**src/rtl/mips_mc_ctrl.sv**
```systemverilog
`default_nettype none
// mips_mc_ctrl: multi-cycle MIPS control FSM (FETCH/DECODE/EXEC/MEM/WB/ERR).
// Drives datapath selects and strobes, handshakes with memory, counts retired instructions.
module mips_mc_ctrl #(
    parameter int CNT_W    = 32,
    parameter int MAX_WAIT = 15
) (
    input  logic             clk,
    input  logic             reset,
    input  logic [5:0]       op,
    input  logic [5:0]       funct,
    input  logic             zero,
    input  logic             mem_ready,
    output logic             mem_req,
    output logic             mem_we,
    output logic             iord,
    output logic             ir_we,
    output logic             pc_we,
    output logic [1:0]       pc_src,
    output logic             reg_we,
    output logic [1:0]       reg_dst,
    output logic [1:0]       wd_src,
    output logic             alu_src,
    output logic [2:0]       alu_op,
    output logic             ext_op,
    output logic [2:0]       state,
    output logic             err,
    output logic [CNT_W-1:0] instr_cnt
);

    localparam int WAIT_W = $clog2(MAX_WAIT + 1);
    localparam logic [WAIT_W-1:0] WAIT_LAST = WAIT_W'(MAX_WAIT - 1);

    typedef enum logic [2:0] {
        FETCH  = 3'd0,
        DECODE = 3'd1,
        EXEC   = 3'd2,
        MEM    = 3'd3,
        WB     = 3'd4,
        ERR    = 3'd7
    } state_e;

    state_e            cur_st;
    state_e            nxt_st;
    logic [WAIT_W-1:0] wait_cnt;
    logic              retire;

    logic is_rtype, is_addu, is_subu, is_jr;
    logic is_ori, is_lui, is_lw, is_sw, is_beq, is_j, is_jal, is_legal;

    assign is_rtype = (op == 6'h00);
    assign is_addu  = is_rtype && (funct == 6'h21);
    assign is_subu  = is_rtype && (funct == 6'h23);
    assign is_jr    = is_rtype && (funct == 6'h08);
    assign is_ori   = (op == 6'h0D);
    assign is_lui   = (op == 6'h0F);
    assign is_lw    = (op == 6'h23);
    assign is_sw    = (op == 6'h2B);
    assign is_beq   = (op == 6'h04);
    assign is_j     = (op == 6'h02);
    assign is_jal   = (op == 6'h03);
    assign is_legal = is_addu | is_subu | is_jr | is_ori | is_lui |
                      is_lw | is_sw | is_beq | is_j | is_jal;

    always_comb begin
        nxt_st  = cur_st;
        retire  = 1'b0;
        mem_req = 1'b0;
        mem_we  = 1'b0;
        iord    = 1'b0;
        ir_we   = 1'b0;
        pc_we   = 1'b0;
        pc_src  = 2'b00;
        reg_we  = 1'b0;
        reg_dst = 2'b00;
        wd_src  = 2'b00;
        alu_src = 1'b0;
        alu_op  = 3'b000;
        ext_op  = 1'b0;
        err     = 1'b0;

        // ALU controls stay valid through MEM/WB so the address/result is stable
        if (cur_st == EXEC || cur_st == MEM || cur_st == WB) begin
            alu_src = !(is_rtype || is_beq);
            ext_op  = is_lw || is_sw || is_beq;
            if (is_subu || is_beq)
                alu_op = 3'b001;
            else if (is_ori)
                alu_op = 3'b010;
            else if (is_lui)
                alu_op = 3'b011;
        end

        case (cur_st)
            FETCH: begin
                mem_req = 1'b1;
                if (mem_ready) begin
                    ir_we  = 1'b1;
                    pc_we  = 1'b1;
                    nxt_st = DECODE;
                end else if (wait_cnt == WAIT_LAST) begin
                    nxt_st = ERR;
                end
            end
            DECODE: begin
                if (is_j || is_jal) begin
                    pc_we  = 1'b1;
                    pc_src = 2'b10;
                end
                if (is_jal) begin
                    reg_we  = 1'b1;
                    reg_dst = 2'b10;
                    wd_src  = 2'b10;
                end
                if (is_jr) begin
                    pc_we  = 1'b1;
                    pc_src = 2'b11;
                end
                if (is_j || is_jal || is_jr) begin
                    retire = 1'b1;
                    nxt_st = FETCH;
                end else if (is_legal) begin
                    nxt_st = EXEC;
                end else begin
                    nxt_st = FETCH;
                end
            end
            EXEC: begin
                if (is_beq) begin
                    pc_we  = zero;
                    pc_src = 2'b01;
                    retire = 1'b1;
                    nxt_st = FETCH;
                end else if (is_lw || is_sw) begin
                    nxt_st = MEM;
                end else begin
                    nxt_st = WB;
                end
            end
            MEM: begin
                mem_req = 1'b1;
                iord    = 1'b1;
                mem_we  = is_sw;
                if (mem_ready) begin
                    if (is_sw) begin
                        retire = 1'b1;
                        nxt_st = FETCH;
                    end else begin
                        nxt_st = WB;
                    end
                end else if (wait_cnt == WAIT_LAST) begin
                    nxt_st = ERR;
                end
            end
            WB: begin
                reg_we  = 1'b1;
                reg_dst = is_rtype ? 2'b01 : 2'b00;
                wd_src  = is_lw ? 2'b01 : 2'b00;
                retire  = 1'b1;
                nxt_st  = FETCH;
            end
            ERR: begin
                err = 1'b1;
            end
            default: begin
                nxt_st = ERR;
            end
        endcase

        // Strobes must drop the instant reset asserts, not at the next edge
        if (!reset) begin
            mem_req = 1'b0;
            mem_we  = 1'b0;
            ir_we   = 1'b0;
            pc_we   = 1'b0;
            reg_we  = 1'b0;
            retire  = 1'b0;
        end
    end

    always_ff @(posedge clk or negedge reset) begin
        if (!reset) begin
            cur_st    <= FETCH;
            wait_cnt  <= '0;
            instr_cnt <= '0;
        end else begin
            cur_st <= nxt_st;
            if (nxt_st != cur_st)
                wait_cnt <= '0;
            else if ((cur_st == FETCH || cur_st == MEM) && !mem_ready)
                wait_cnt <= wait_cnt + WAIT_W'(1);
            if (retire)
                instr_cnt <= instr_cnt + CNT_W'(1);
        end
    end

    assign state = cur_st;

endmodule
`default_nettype wire

```
**config.mk**
```make
export PLATFORM = asap7
export DESIGN_NAME = mips_mc_ctrl
export DESIGN_NICKNAME = d
export VERILOG_FILES = /design/src/rtl/mips_mc_ctrl.sv
export SDC_FILE = /design/constraint.sdc
export NUM_CORES = 1
export LEC_CHECK = 0
export ABC_AREA = 1
export BUFFER_PORTS_ARGS = -buffer_cell BUFx2_ASAP7_75t_R
export CORE_MARGIN = 1
export CORE_UTILIZATION = 45
export CORNER = WC
export CTS_CLUSTER_DIAMETER = 50
export DETAILED_ROUTE_END_ITERATION = 16
export MAX_ROUTING_LAYER = M5
export PLACE_DENSITY_LB_ADDON = 0.08
export REMOVE_ABC_BUFFERS = 1
export SYNTH_ARGS = -nofsm -noshare
export SYNTH_HDL_FRONTEND = slang
export SYNTH_SLANG_ARGS = --single-unit
```
**constraint.sdc**
```tcl
# times in ps, capacitances in fF
create_clock -name clk -period 485 [get_ports clk]
set_input_delay 72.75 -clock clk [delete_from_list [all_inputs] [get_ports clk]]
set_output_delay 72.75 -clock clk [all_outputs]
set_load 2 [all_outputs]
```
# Word-level counts from Yosys, hierarchy flattened
# Index checks and enable logic that the tools add are counted.
# totals
elab_cells	99
ram_bits	0
in_bits	16
output_inout_bits	53
mem_count	0
regBits	39
latchBits	0
romBits	0
# classes
bitwise_logic	9
shifts	0
n_lt_le_gt_ge	0
n_mux	49
multipliers	0
addsub	2
eq_ne	17
n_reduce_logical	19
div_mod_pow	0
# ops
cell	count
$add 32x1->32 const B	1
$mux 1	25
$eq 6x6->1 const B	4
$eq 6x4->1 const B	3
$mux 2	9
$mux 3	6
$pmux 3 s6	1
$eq 6x2->1 const B	2
$pmux 2 s2	3
$logic_or 1x1->1	9
$or 1x1->1	9
$mux 4	2
$eq 3x2->1 const B	2
$eq 3x3->1 const B	2
$eq 6x3->1 const B	1
$logic_not 6->1	1
$add 4x1->4 const B	1
$eq 4x4->1 const B	1
$logic_and 1x1->1	4
$pmux 1 s4	1
$eq 3x1->1 const B	1
$logic_not 3->1	1
$ne 3x3->1	1
$pmux 1 s3	1
4 further kinds	5

# Depth between registers and ports, before layout
# Gate-level depths: netlist of the first run.
# logic_depth
word_depth	16
mapped_depth	13

# Worst setup path before layout of the first run
# OpenSTA, ideal clock, no wires.
# synth_path
kind	flip-flop to flip-flop
startpoint	register cur_st[1] (netlist: state[1])
endpoint	register instr_cnt[26]
synth_period_minus_slack_ps	453.8
arrival_ps	417.6
stages_incl_launch_ff	14
path_slack_ps	31.2
cell_sequence	DFFASRHQNx1 -> BUFx12f -> INVx8 -> AND3x4 -> INVx3 -> NOR2x2 -> INVx2 -> AND2x2 -> AO21x1 -> BUFx6f -> BUFx12f -> INVx4 -> OAI21x1 -> NAND2x1
# synth_between
elab_chain_cells	3
word_cells_on_any_way	6
# synth_lines
item	line	text
from (decl)	43	state_e cur_st;
from (signal assigned)	187	cur_st <= nxt_st;
$eq 3x3->1, or another cell as far along	94	case (cur_st)
$pmux 1 s4 *	94	
$mux 1 *	171	if (!reset) begin
to (signal assigned)	193	instr_cnt <= instr_cnt + CNT_W'(1);
to (decl)	28	output logic [CNT_W-1:0] instr_cnt
# Mark *: on every way between the ends. The rest lies on a longest branch, timed or not.
# A chain may end at the register's enable or synchronous reset.

# Worst setup path in the final report of the first run
# layout_path
startpoint	register cur_st[0] (netlist: state[0])
endpoint	output port pc_we
# layout_between
elab_chain_cells	3
word_cells_on_any_way	5
# layout_lines
item	line	text
$eq 3x2->1, or another cell as far along	94	
$pmux 1 s3 *	94	
$mux 1 *	171	
to (decl)	18	output logic pc_we,
# Marked as above.

==> key figures, run 1 <==
Clock network
  • CTS sink cnt: 39
  • Max H-tree Level: 2
  • CTS tree: done
  • CTS Root Cell: BUFx2
  • CTS clock-pin slew for the worst setup and hold paths: 55 ps
  • Worst-skew pair later-pin latency: about 81 ps
  • CTS buffer count: 5
  • Longest Clk Path Bufs: 2

Logic synthesis
  • Area contributors post-synth: DFFASRHQNx1, NOR2x1, NAND2x1
  • Cell count after synthesis: between 300 and 400
  • Syn avg cell area: around 0.13 sq um
  • Yosys Warn Count: 1
  • Post-synth top cells: NOR2x1, INVx1, NAND2x1, DFFASRHQNx1
  • Top-count cell post-synth: NOR2x1
  • Cell accounting for the most synthesized area: DFFASRHQNx1
  • Yosys cell types: 36
  • Area share of and/or/nand/nor cells after synthesis: 38.7%
  • Complex-gate fraction of the synthesized area: 12.0%
  • Syn Std Cell Area: 49.1 sq um
  • Ys flop type: DFFASRHQNx1
  • Post-synthesis adder-cell area fraction: 0%
  • Post-synth ARST share: 100%
  • Post-synthesis sequential element count: 39
  • Synth top area share: between 30 and 40%
  • Xor/xnor share of the synthesized area: under 10%
  • Register area share after synthesis: between 30% and 40%
  • Main combinational cell family by area after synthesis: simple AND/OR/NAND/NOR gates

Critical path
  • Max stage delay on crit path: ~100 ps
  • CP cell instances: BUFx6f, INVx5, AND3x4, AND2x4, AO21x1, AO21x1, BUFx3
  • CP top delay family: flip-flops
  • CP required: 412 ps
  • Slowest CP cell: DFFASRHQNx1
  • Crit-path max FO: 6
  • CP most frequent cell: AO21x1
  • Critical Path Start Type: flip-flop
  • Data arrival time of the critical path: a little over 400 ps
  • Crit Path Class: flip-flop to primary output
  • Worst path bufs/invs: 3
  • Crit path capture type: primary output

Power
  • Leakage: roughly 800 nW
  • Worst IR Drop VDD: about 1.1 mV
  • Combinational share of power: roughly an eighth
  • Sw Share: between 30% and 40%
  • Overall power: roughly 0.11 mW
  • Psw: between 0.03 and 0.04 mW
  • Pwr Density: ~1800 mW/mm^2
  • Clock group share of total power: 42.8%
  • Internal Pwr Total: 0.0727 mW
  • Flop pwr share: ~45%

Flow run
  • Max cap viols: 0

Placed design
  • Port Buffers: 67
  • Placer Congestion: ~0.57
  • Pre-CTS setup slack: ~4.8 ps
  • Hpwl dp: 742 um

Detailed routing
  • Vias per cell: about 5.7
  • DRC viols: 0
  • DR pass1 iterations: 3
  • Final wirelength: about 900 um
  • Vias: 3408
  • DR WL/cell: 1.54 um
  • Starting DRT DRC Count: 22
  • Final ANT Viol Nets: 0

STA
  • Post-layout minimum cycle time: just under 500 ps
  • Endpoints failing setup: 0
  • Fin. max-slew vios: 0
  • RSZ-0062 raised after global routing: true
  • TNS Setup: 0 ps
  • Final Hold Viols: 0
  • Slew @ Worst Pin: roughly 160 ps
  • Fmax: slightly above 2000 MHz
  • Fin crit share: 99.2%
  • Max Clock Skew: about 9 ps
  • Final Worst Setup Slack: around 4.1 ps
  • Max_slew headroom: between 50 and 60%

Floorplanning
  • Starting density of the core: between 40% and 50%
  • Row count: 38
  • Core footprint: approximately 110 sq um
  • Die H: roughly 12 um
  • Top-level port count: 69
  • Full die area: about 150 sq um
  • Die width: about 12 um

Cells and area
  • Layout Utilization: a little under three fifths
  • Multi-input logic area: about 30 sq um
  • Layout Nets: roughly 540
  • Fillers: 617
  • Share of cells above drive strength 1: about 36%
  • Number of diodes: 0
  • Reg area: ~15 sq um
  • Layout area overhead: 23.7%

Global routing
  • First-pass GRT wire length: roughly 1500 um
  • Largest net degree at the start of global routing: 35
  • Vias in the first global route: approximately 3500
  • Gr usage total: around a tenth
  • Grt total ovfl: 0

Hold path
  • Worst min-delay path class: input pin to async pin

Run status
  • Status: finished clean
-- flip-flops by register name, summed over array words and instances (netlist names) --
name and cells:
wait_cnt 4, instr_cnt 32, state 3
-- layout by cell type, fill, tap and decap left out, types with 10 or more instances in the layout --
cell	count
BUFx2	86
NOR2x1	61
INVx1	53
NAND2x1	41
DFFASRHQNx1	39
TIEHIx1	39
OAI21x1	23
AND3x1	22
XOR2x2	22
AO21x1	13
AND2x2	12
NAND3x1	11
BUFx3	10
-- per-stage QoR --
step / instance area, sq um / std cells / hold slack, ps
after floorplan: 49.1 / 410 / 44.5
after global placement: 57.8 / 569 / 87.4
after detailed placement: 57.8 / 569 / 87.2
after CTS: 60.1 / 592 / 4.92
after global routing: 60.8 / 596 / 2.02
final: 60.8 / 596 / 7.43
-- per-layer routing --
| layer | GRT usage (%) | routed length [um] | up-vias |
|---|---|---|---|
| M6 | - | 0 | 0 |
| M4 | 2.71 | 65 | 33 |
| M1 | - | - | 1414 |
| M7 | - | 0 | - |
| M5 | 1.93 | 29 | 0 |
| M2 | 15.8 | 346 | 1841 |
| M3 | 16.5 | 473 | 120 |
-- power by group through the flow --
| stage | sequential (mW) | combinational [mW] | clock (mW) |
|---|---|---|---|
| 3_5_place_dp | 0.0499 | 0.0131 | 0 |
| 2_1_floorplan | 0.0498 | 0.00737 | 0 |
| 4_1_cts | 0.0482 | 0.0132 | 0.0472 |
| 5_1_grt | 0.0482 | 0.0142 | 0.0489 |
| 3_3_place_gp | 0.0499 | 0.0130 | 0 |
| 6_report | 0.0482 | 0.0132 | 0.0459 |
-- layout make-up --
type / count / area share [%]
timing repair buffer: 102 / 13.9
sequential: 39 / 24.3
clock inverter: 1 / 0.120
tap: 76 / 3.65
clock buffer: 7 / 1.22
multi-input combinational: 267 / 48.6
inverter: 64 / 5.25
tie: 40 / 2.88
-- path summary, 6_finish.rpt --
| path | from | endpoint | slack [ps] | depth (start not counted) |
|---|---|---|---|---|
| worst max register to register | state[1] | instr_cnt[9] | 19 | 11 |
| worst min register to register | instr_cnt[2] | instr_cnt[2] | 96 | 1 |
| max in group asynchronous | reset | state[1] | 335 | 3 |
| worst max-delay path | state[0] | pc_we | 4 | 7 |
| min in group clk | mem_ready | state[0] | 44 | 4 |
| worst min-delay path | reset | wait_cnt[2] | 7 | 2 |
-- worst register-to-register path: stages, from the launching register on --
cell,delay [ps]
DFFASRHQNx1,104
BUFx6f,44
INVx8,16
AND3x4,44
INVx4,13
NOR2x2,18
INVx2,13
AND2x2,30
AO21x2,46
BUFx6f,47
NOR2x2,32
XOR2x1,34
-- kinds of logic (layout without fill, tap and decap cells) --
family	Yosys count	in the layout
simple gates	184	184
buf+inv	76	174
other cells	2	40
flops	39	39
compound gates	55	55
xor+xnor	28	28
-- repair_timing --
item,CTS,global route
setup endpoints to repair,4,26
resized for setup,11,12
hold buffers,1,0
setup buffers,14,4
pin swaps,6,3
hold endpoints to repair,5,0
gates cloned,0,0
(Power assumes the default switching activity.)
==> run 2: changes to the inputs <==
--- a/config.mk
+++ b/config.mk
@@ -7,12 +7,10 @@
 export LEC_CHECK = 0
 export ABC_AREA = 1
 export BUFFER_PORTS_ARGS = -buffer_cell BUFx2_ASAP7_75t_R
-export CORE_MARGIN = 1
 export CORE_UTILIZATION = 45
 export CORNER = WC
 export CTS_CLUSTER_DIAMETER = 50
 export DETAILED_ROUTE_END_ITERATION = 16
-export MAX_ROUTING_LAYER = M5
 export PLACE_DENSITY_LB_ADDON = 0.08
 export REMOVE_ABC_BUFFERS = 1
 export SYNTH_ARGS = -nofsm -noshare
==> run 2 against run 1 <==
  * The flow now finishes with violations (negative setup slack)
  * Critical path depth rose by 3
  * Global-route usage is 2.4 points lower
  * First-iteration DRC count rose to 3.0 times the previous value
  * Flip-flop and latch count unchanged
  * Clock power up 1%
  * Core utilization increased by 0.74 points
  * Via count increased by 2.6%
  * Sequential share of layout area decreased by 0.31 points
  * Sequential power hardly changed
  * Worst setup slack got worse by 7.6 ps
  * Non-clock buffer count up 8
  * Wire length is 3.7% higher
==> key figures, run 2 (synthesis results as in run 1) <==
Power
  • Overall power: ~0.11 mW
  • Pwr Density: 1750 mW/mm^2
  • Leakage: 824 nW
  • Worst IR Drop VDD: slightly below 1 mV

Placed design
  • Cells after DPL: 569
  • Port Buffers: 67
  • Placer Congestion: 0.530
  • Cell Area, Placed: 57.8 sq um
  • Hpwl dp: 736 um

Critical path
  • Flop2flop setup slack: -3 ps
  • CP required: 540 ps
  • CP most frequent cell: BUFx6f
  • Worst path bufs/invs: 3
  • Crit-path max FO: 6
  • Crit path capture type: flip-flop
  • CP cell instances: BUFx6f, BUFx6f, NOR2x2, NAND2x2, NOR2x1, AOI21x1, AND2x2, AO21x2, BUFx4, XOR2x2
  • Max stage delay on crit path: 104 ps
  • Worst r2r dst: instr_cnt[0]
  • CP top delay family: buffers and inverters
  • Slowest CP cell: DFFASRHQNx1
  • Critical Path Start Type: flip-flop
  • Crit Path Class: flip-flop to flip-flop
  • Worst r2r src: state[0]
  • Reg2reg path depth: 10
  • Data arrival time of the critical path: approximately 540 ps

Flow run
  • Max cap viols: 0

STA
  • Max Clock Skew: ~9.2 ps
  • Min Hold Slack: 6.01 ps
  • Endpoints failing setup: 5
  • Fmax: a little over 2000 MHz
  • Max_slew headroom: roughly half
  • Final Worst Setup Slack: -3.50 ps
  • Final Hold Viols: 0
  • RSZ-0062 raised after global routing: true
  • Post-layout minimum cycle time: approximately 500 ps
  • Fin. max-slew vios: 0
  • Slew @ Worst Pin: ~160 ps
  • Fin crit share: 101%

Cells and area
  • Share of cells above drive strength 1: a little over a third
  • Layout area overhead: 25.3%
  • Commonest non-fill, non-tap cell in the layout: BUFx2
  • Fin area: approximately 62 sq um
  • Layout Nets: about 540
  • Commonest cells after routing, fill and taps aside: BUFx2, NOR2x1, INVx1
  • Max FFs per register: 32
  • Largest Register: instr_cnt
  • Number of diodes: 0
  • Non-Filler Instances: roughly 600

Global routing
  • Gr usage total: 7.58%
  • First-pass GRT wire length: 1530 um
  • Vias in the first global route: approximately 3500
  • Largest net degree at the start of global routing: 35
  • Grt total ovfl: 0

Clock network
  • CTS Root Cell: BUFx2
  • CTS sink cnt: 39
  • Max H-tree Level: 2
  • CTS buffer count: 5
  • Worst-skew pair later-pin latency: 83 ps
  • CTS clock-pin slew for the worst setup and hold paths: slightly below 60 ps
  • Longest Clk Path Bufs: 2
  • CTS tree: done

Floorplanning
  • Die H: around 12 um
  • Row count: 38
  • Die width: between 10 and 15 um
  • Top-level port count: 69
  • Core footprint: between 100 and 150 sq um
  • Full die area: approximately 150 sq um
  • Starting density of the core: 46.0%

Detailed routing
  • DR pass1 iterations: 3
  • DRC viols: 0
  • Starting DRT DRC Count: 67
  • Vias per cell: slightly below 6
  • Vias: ~3500
  • Final ANT Viol Nets: 0
  • Final wirelength: ~950 um
  • DR WL/cell: between 1.5 and 2 um

Run status
  • Status: complete, but fails checks
  • Failing checks: negative setup slack

Hold path
  • Worst min-delay path class: input pin to async pin
==> run 2: timing repair <==
| action | 4_1_cts | 5_1_grt |
|---|---|---|
| hold buffers | 1 | 0 |
| pin swaps | 4 | 9 |
| hold endpoints to repair | 5 | 0 |
| cloned | 0 | 2 |
| setup endpoints to repair | 4 | 32 |
| setup buffers | 6 | 18 |
| resized for setup | 7 | 19 |
==> run 2: area by class of cell <==
type / instances / area, sq um
clock buffers: 7 / 0.744
well taps: 76 / 2.22
multi-input cells: 267 / 29.6
clock inverters: 1 / 0.0729
repair buffers: 110 / 9.26
flip-flops and latches: 39 / 14.8
inverters: 64 / 3.19
fillers: 620 / 45.3
tie cells: 40 / 1.75
==> run 2: worst reg2reg max path, stage delays in order, from the launching register on <==
cell         delay (ps)
DFFASRHQNx1         104
BUFx6f               41
BUFx6f               30
NOR2x2               19
NAND2x2              20
NOR2x1               21
AOI21x1              19
AND2x2               31
AO21x2               60
BUFx4                64
XOR2x2               52
==> run 2: routing by layer <==
metal	track usage, %	part of all wire (%)	wire length [um]	vias up
M7	0	0	0	-
M1	-	-	-	1430
M3	16.6	52	495	133
M2	15.0	36	343	1900
M5	1.99	3.4	32	0
M6	0	0	0	0
M4	3.18	8.2	78	32
==> run 2: how the worst max path moves through the flow <==
stage	slack (ps)	from	end	depth (start not counted)
after CTS	-8	state[0]	pc_src[0]	7
after global routing	-21	state[0]	instr_cnt[14]	12
final	-3	state[0]	instr_cnt[0]	10
after detailed placement	4	op[4]	instr_cnt[29]	12
after floorplan	-356	state[1]	instr_cnt[1]	9
after global placement	12	op[4]	instr_cnt[27]	12
==> run 2: stage by stage <==
step	util [%]	TNS, ps	setup WS (ps)
floorplan	-	-9540	-356
global placement	54.1	0	12.1
detailed placement	54.1	0	3.69
CTS	55.6	-23.0	-8.03
global route	57.6	-389	-21.3
finish	57.6	-10.9	-3.50
==> run 2: report_power, final <==
part | internal (mW) | total (mW) | leakage, nW | switching (mW)
Sequential | 0.0475 | 0.0482 | 84.5 | 0.000564
Clock | 0.0212 | 0.0465 | 13.3 | 0.0253
Combinational | 0.00397 | 0.0133 | 726 | 0.00857
Total | 0.0727 | 0.108 | 824 | 0.0345
==> run 3: changes to the inputs <==
==> constraint.sdc (replaced) <==
# times in ps, capacitances in fF
create_clock -name clk -period 485 [get_ports clk]
set_input_delay 72.75 -clock clk [delete_from_list [all_inputs] [get_ports clk]]
set_output_delay 72.75 -clock clk [all_outputs]
set_load 1 [all_outputs]
==> run 3 against run 2 <==
  * The flow now finishes without violations
  * Power decreased by 4.0%
  * Die area unchanged
  * Sequential share of layout area increased by 0.36 points
  * Wire length decreased by 0.53%
  * Critical path depth decreased by 4
  * Core utilization decreased by 0.86 points
  * Combinational power about the same
  * Worst setup slack improved by 8.4 ps
  * Critical endpoint is now pc_we
==> key figures, run 3 (synthesis results as in run 1) <==
Placed design
  • Pre-CTS setup slack: 11.5 ps
  • Cells after DPL: between 500 and 600
  • Cell Area, Placed: approximately 58 sq um
  • Placer Congestion: around 0.53
  • Hpwl dp: ~750 um
  • Port Buffers: 67

Detailed routing
  • Starting DRT DRC Count: 46
  • DR WL/cell: about 1.6 um
  • Final wirelength: 944 um
  • Vias per cell: 5.81
  • Final ANT Viol Nets: 0
  • Vias: 3463
  • DRC viols: 0
  • DR pass1 iterations: 3

Global routing
  • Vias in the first global route: ~3400
  • Grt total ovfl: 0
  • Largest net degree at the start of global routing: 36
  • First-pass GRT wire length: approximately 1600 um
  • Gr usage total: roughly 7.8%

Cells and area
  • Layout Utilization: between 50 and 60%
  • Commonest cells after routing, fill and taps aside: BUFx2, NOR2x1, INVx1
  • Layout area overhead: 23.5%
  • Share of cells above drive strength 1: roughly 36%
  • Non-Filler Instances: approximately 600
  • Layout Nets: ~540
  • Number of diodes: 0
  • Fillers: approximately 640
  • Max FFs per register: 32
  • Commonest non-fill, non-tap cell in the layout: BUFx2
  • Fin area: around 61 sq um
  • Largest Register: instr_cnt

STA
  • RSZ-0062 raised after global routing: true
  • TNS Setup: 0 ps
  • Fmax: about 2100 MHz
  • Max Clock Skew: ~8 ps
  • Fin crit share: between 90% and 100%
  • Fin. max-slew vios: 0
  • Final Hold Viols: 0
  • Endpoints failing setup: 0
  • Slew @ Worst Pin: between 150 and 200 ps
  • Post-layout minimum cycle time: ~480 ps
  • Max_slew headroom: between 40% and 50%
  • Final Worst Setup Slack: 4.92 ps

Critical path
  • Flop2flop setup slack: ~12 ps
  • Worst r2r dst: instr_cnt[18]
  • Data arrival time of the critical path: a little over 400 ps
  • Worst r2r src: state[1]
  • Crit-path max FO: 6
  • Reg2reg path depth: 12
  • CP required: 412 ps
  • Crit path capture type: primary output
  • Crit Path Class: flip-flop to primary output
  • Critical Path Start Type: flip-flop

Power
  • Leakage: 792 nW
  • Worst IR Drop VDD: 0.842 mV
  • Pwr Density: roughly 1700 mW/mm^2

Clock network
  • CTS Root Cell: BUFx2
  • CTS clock-pin slew for the worst setup and hold paths: roughly 55 ps
  • Worst-skew pair later-pin latency: 81 ps
  • CTS tree: done
  • Max H-tree Level: 2
  • Longest Clk Path Bufs: 2
  • CTS sink cnt: 39
  • CTS buffer count: 5

Flow run
  • Max cap viols: 0

Floorplanning
  • Starting density of the core: 46.0%
  • Core footprint: 107 sq um
  • Full die area: about 150 sq um
  • Die width: 12.4 um
  • Top-level port count: between 60 and 70
  • Die H: ~12 um
  • Row count: 38

Hold path
  • Worst min-delay path class: input pin to async pin

Run status
  • Status: finished clean
## run 3: cell types whose count changed in the layout (fill, tap and decap cells not counted), sizes merged
| cell | delta |
|---|---|
| BUF | -7 |
| INV | -1 |
## run 3: worst max path at each step
stage | slack [ps] | from | end | cells past startpoint
final | 5 | state[1] | pc_we | 6
after global routing | -13 | state[0] | alu_op[0] | 7
after CTS | -3 | state[0] | alu_op[0] | 7
after floorplan | -356 | state[1] | instr_cnt[1] | 9
after global placement | 17 | op[4] | instr_cnt[27] | 12
after detailed placement | 12 | op[4] | instr_cnt[20] | 12
## run 3: timing repair
action                                  CTS  global route
hold buffers                              1             1
endpoints found under the setup margin    4            29
pin swaps                                 0             9
gates resized for setup                   8            15
cloned                                    0             1
endpoints found under the hold margin     4             2
setup buffers                             4            13
## run 3: routing by layer
metal  vias to the layer above  track usage [%]  part of all wire [%]  routed length (um)
M4                          38             3.45                   8.1                  76
M2                        1887             15.9                    38                 357
M7                           -                0                     0                   0
M5                           0             1.96                   3.3                  31
M3                         125             16.5                    51                 479
M1                        1413                -                     -                   -
M6                           0                0                     0                   0
## run 3: layout make-up
type                    count  area, sq um  share of cell area [%]
inverters                  64         3.18                    5.24
clock buffers               8        0.714                    1.18
multi-input cells         267         29.6                    48.7
flip-flops and latches     39         14.8                    24.4
well taps                  76         2.22                    3.65
repair buffers            102         8.46                    13.9
tie cells                  40         1.75                    2.88
## run 3: per-stage QoR
step / total power, mW / hold WS [ps]
2_1_floorplan: 0.0570 / 44.5
3_3_place_gp: 0.0626 / 83.9
3_5_place_dp: 0.0627 / 83.5
4_1_cts: 0.105 / 4.44
5_1_grt: 0.108 / 23.0
6_report: 0.104 / 30.1
## run 3: power breakdown
group	switching (mW)	internal, mW	leakage (nW)	total (mW)
Sequential	0.000559	0.0475	84.5	0.0482
Combinational	0.00840	0.00403	696	0.0131
Clock	0.0242	0.0181	10.8	0.0423
## run 3: worst max-delay path, stage by stage (launching register included)
cell         delay [ps]
DFFASRHQNx1         102
BUFx6f               42
AND3x4               49
AND2x4               32
AO21x1               35
AO21x1               34
BUFx3                28
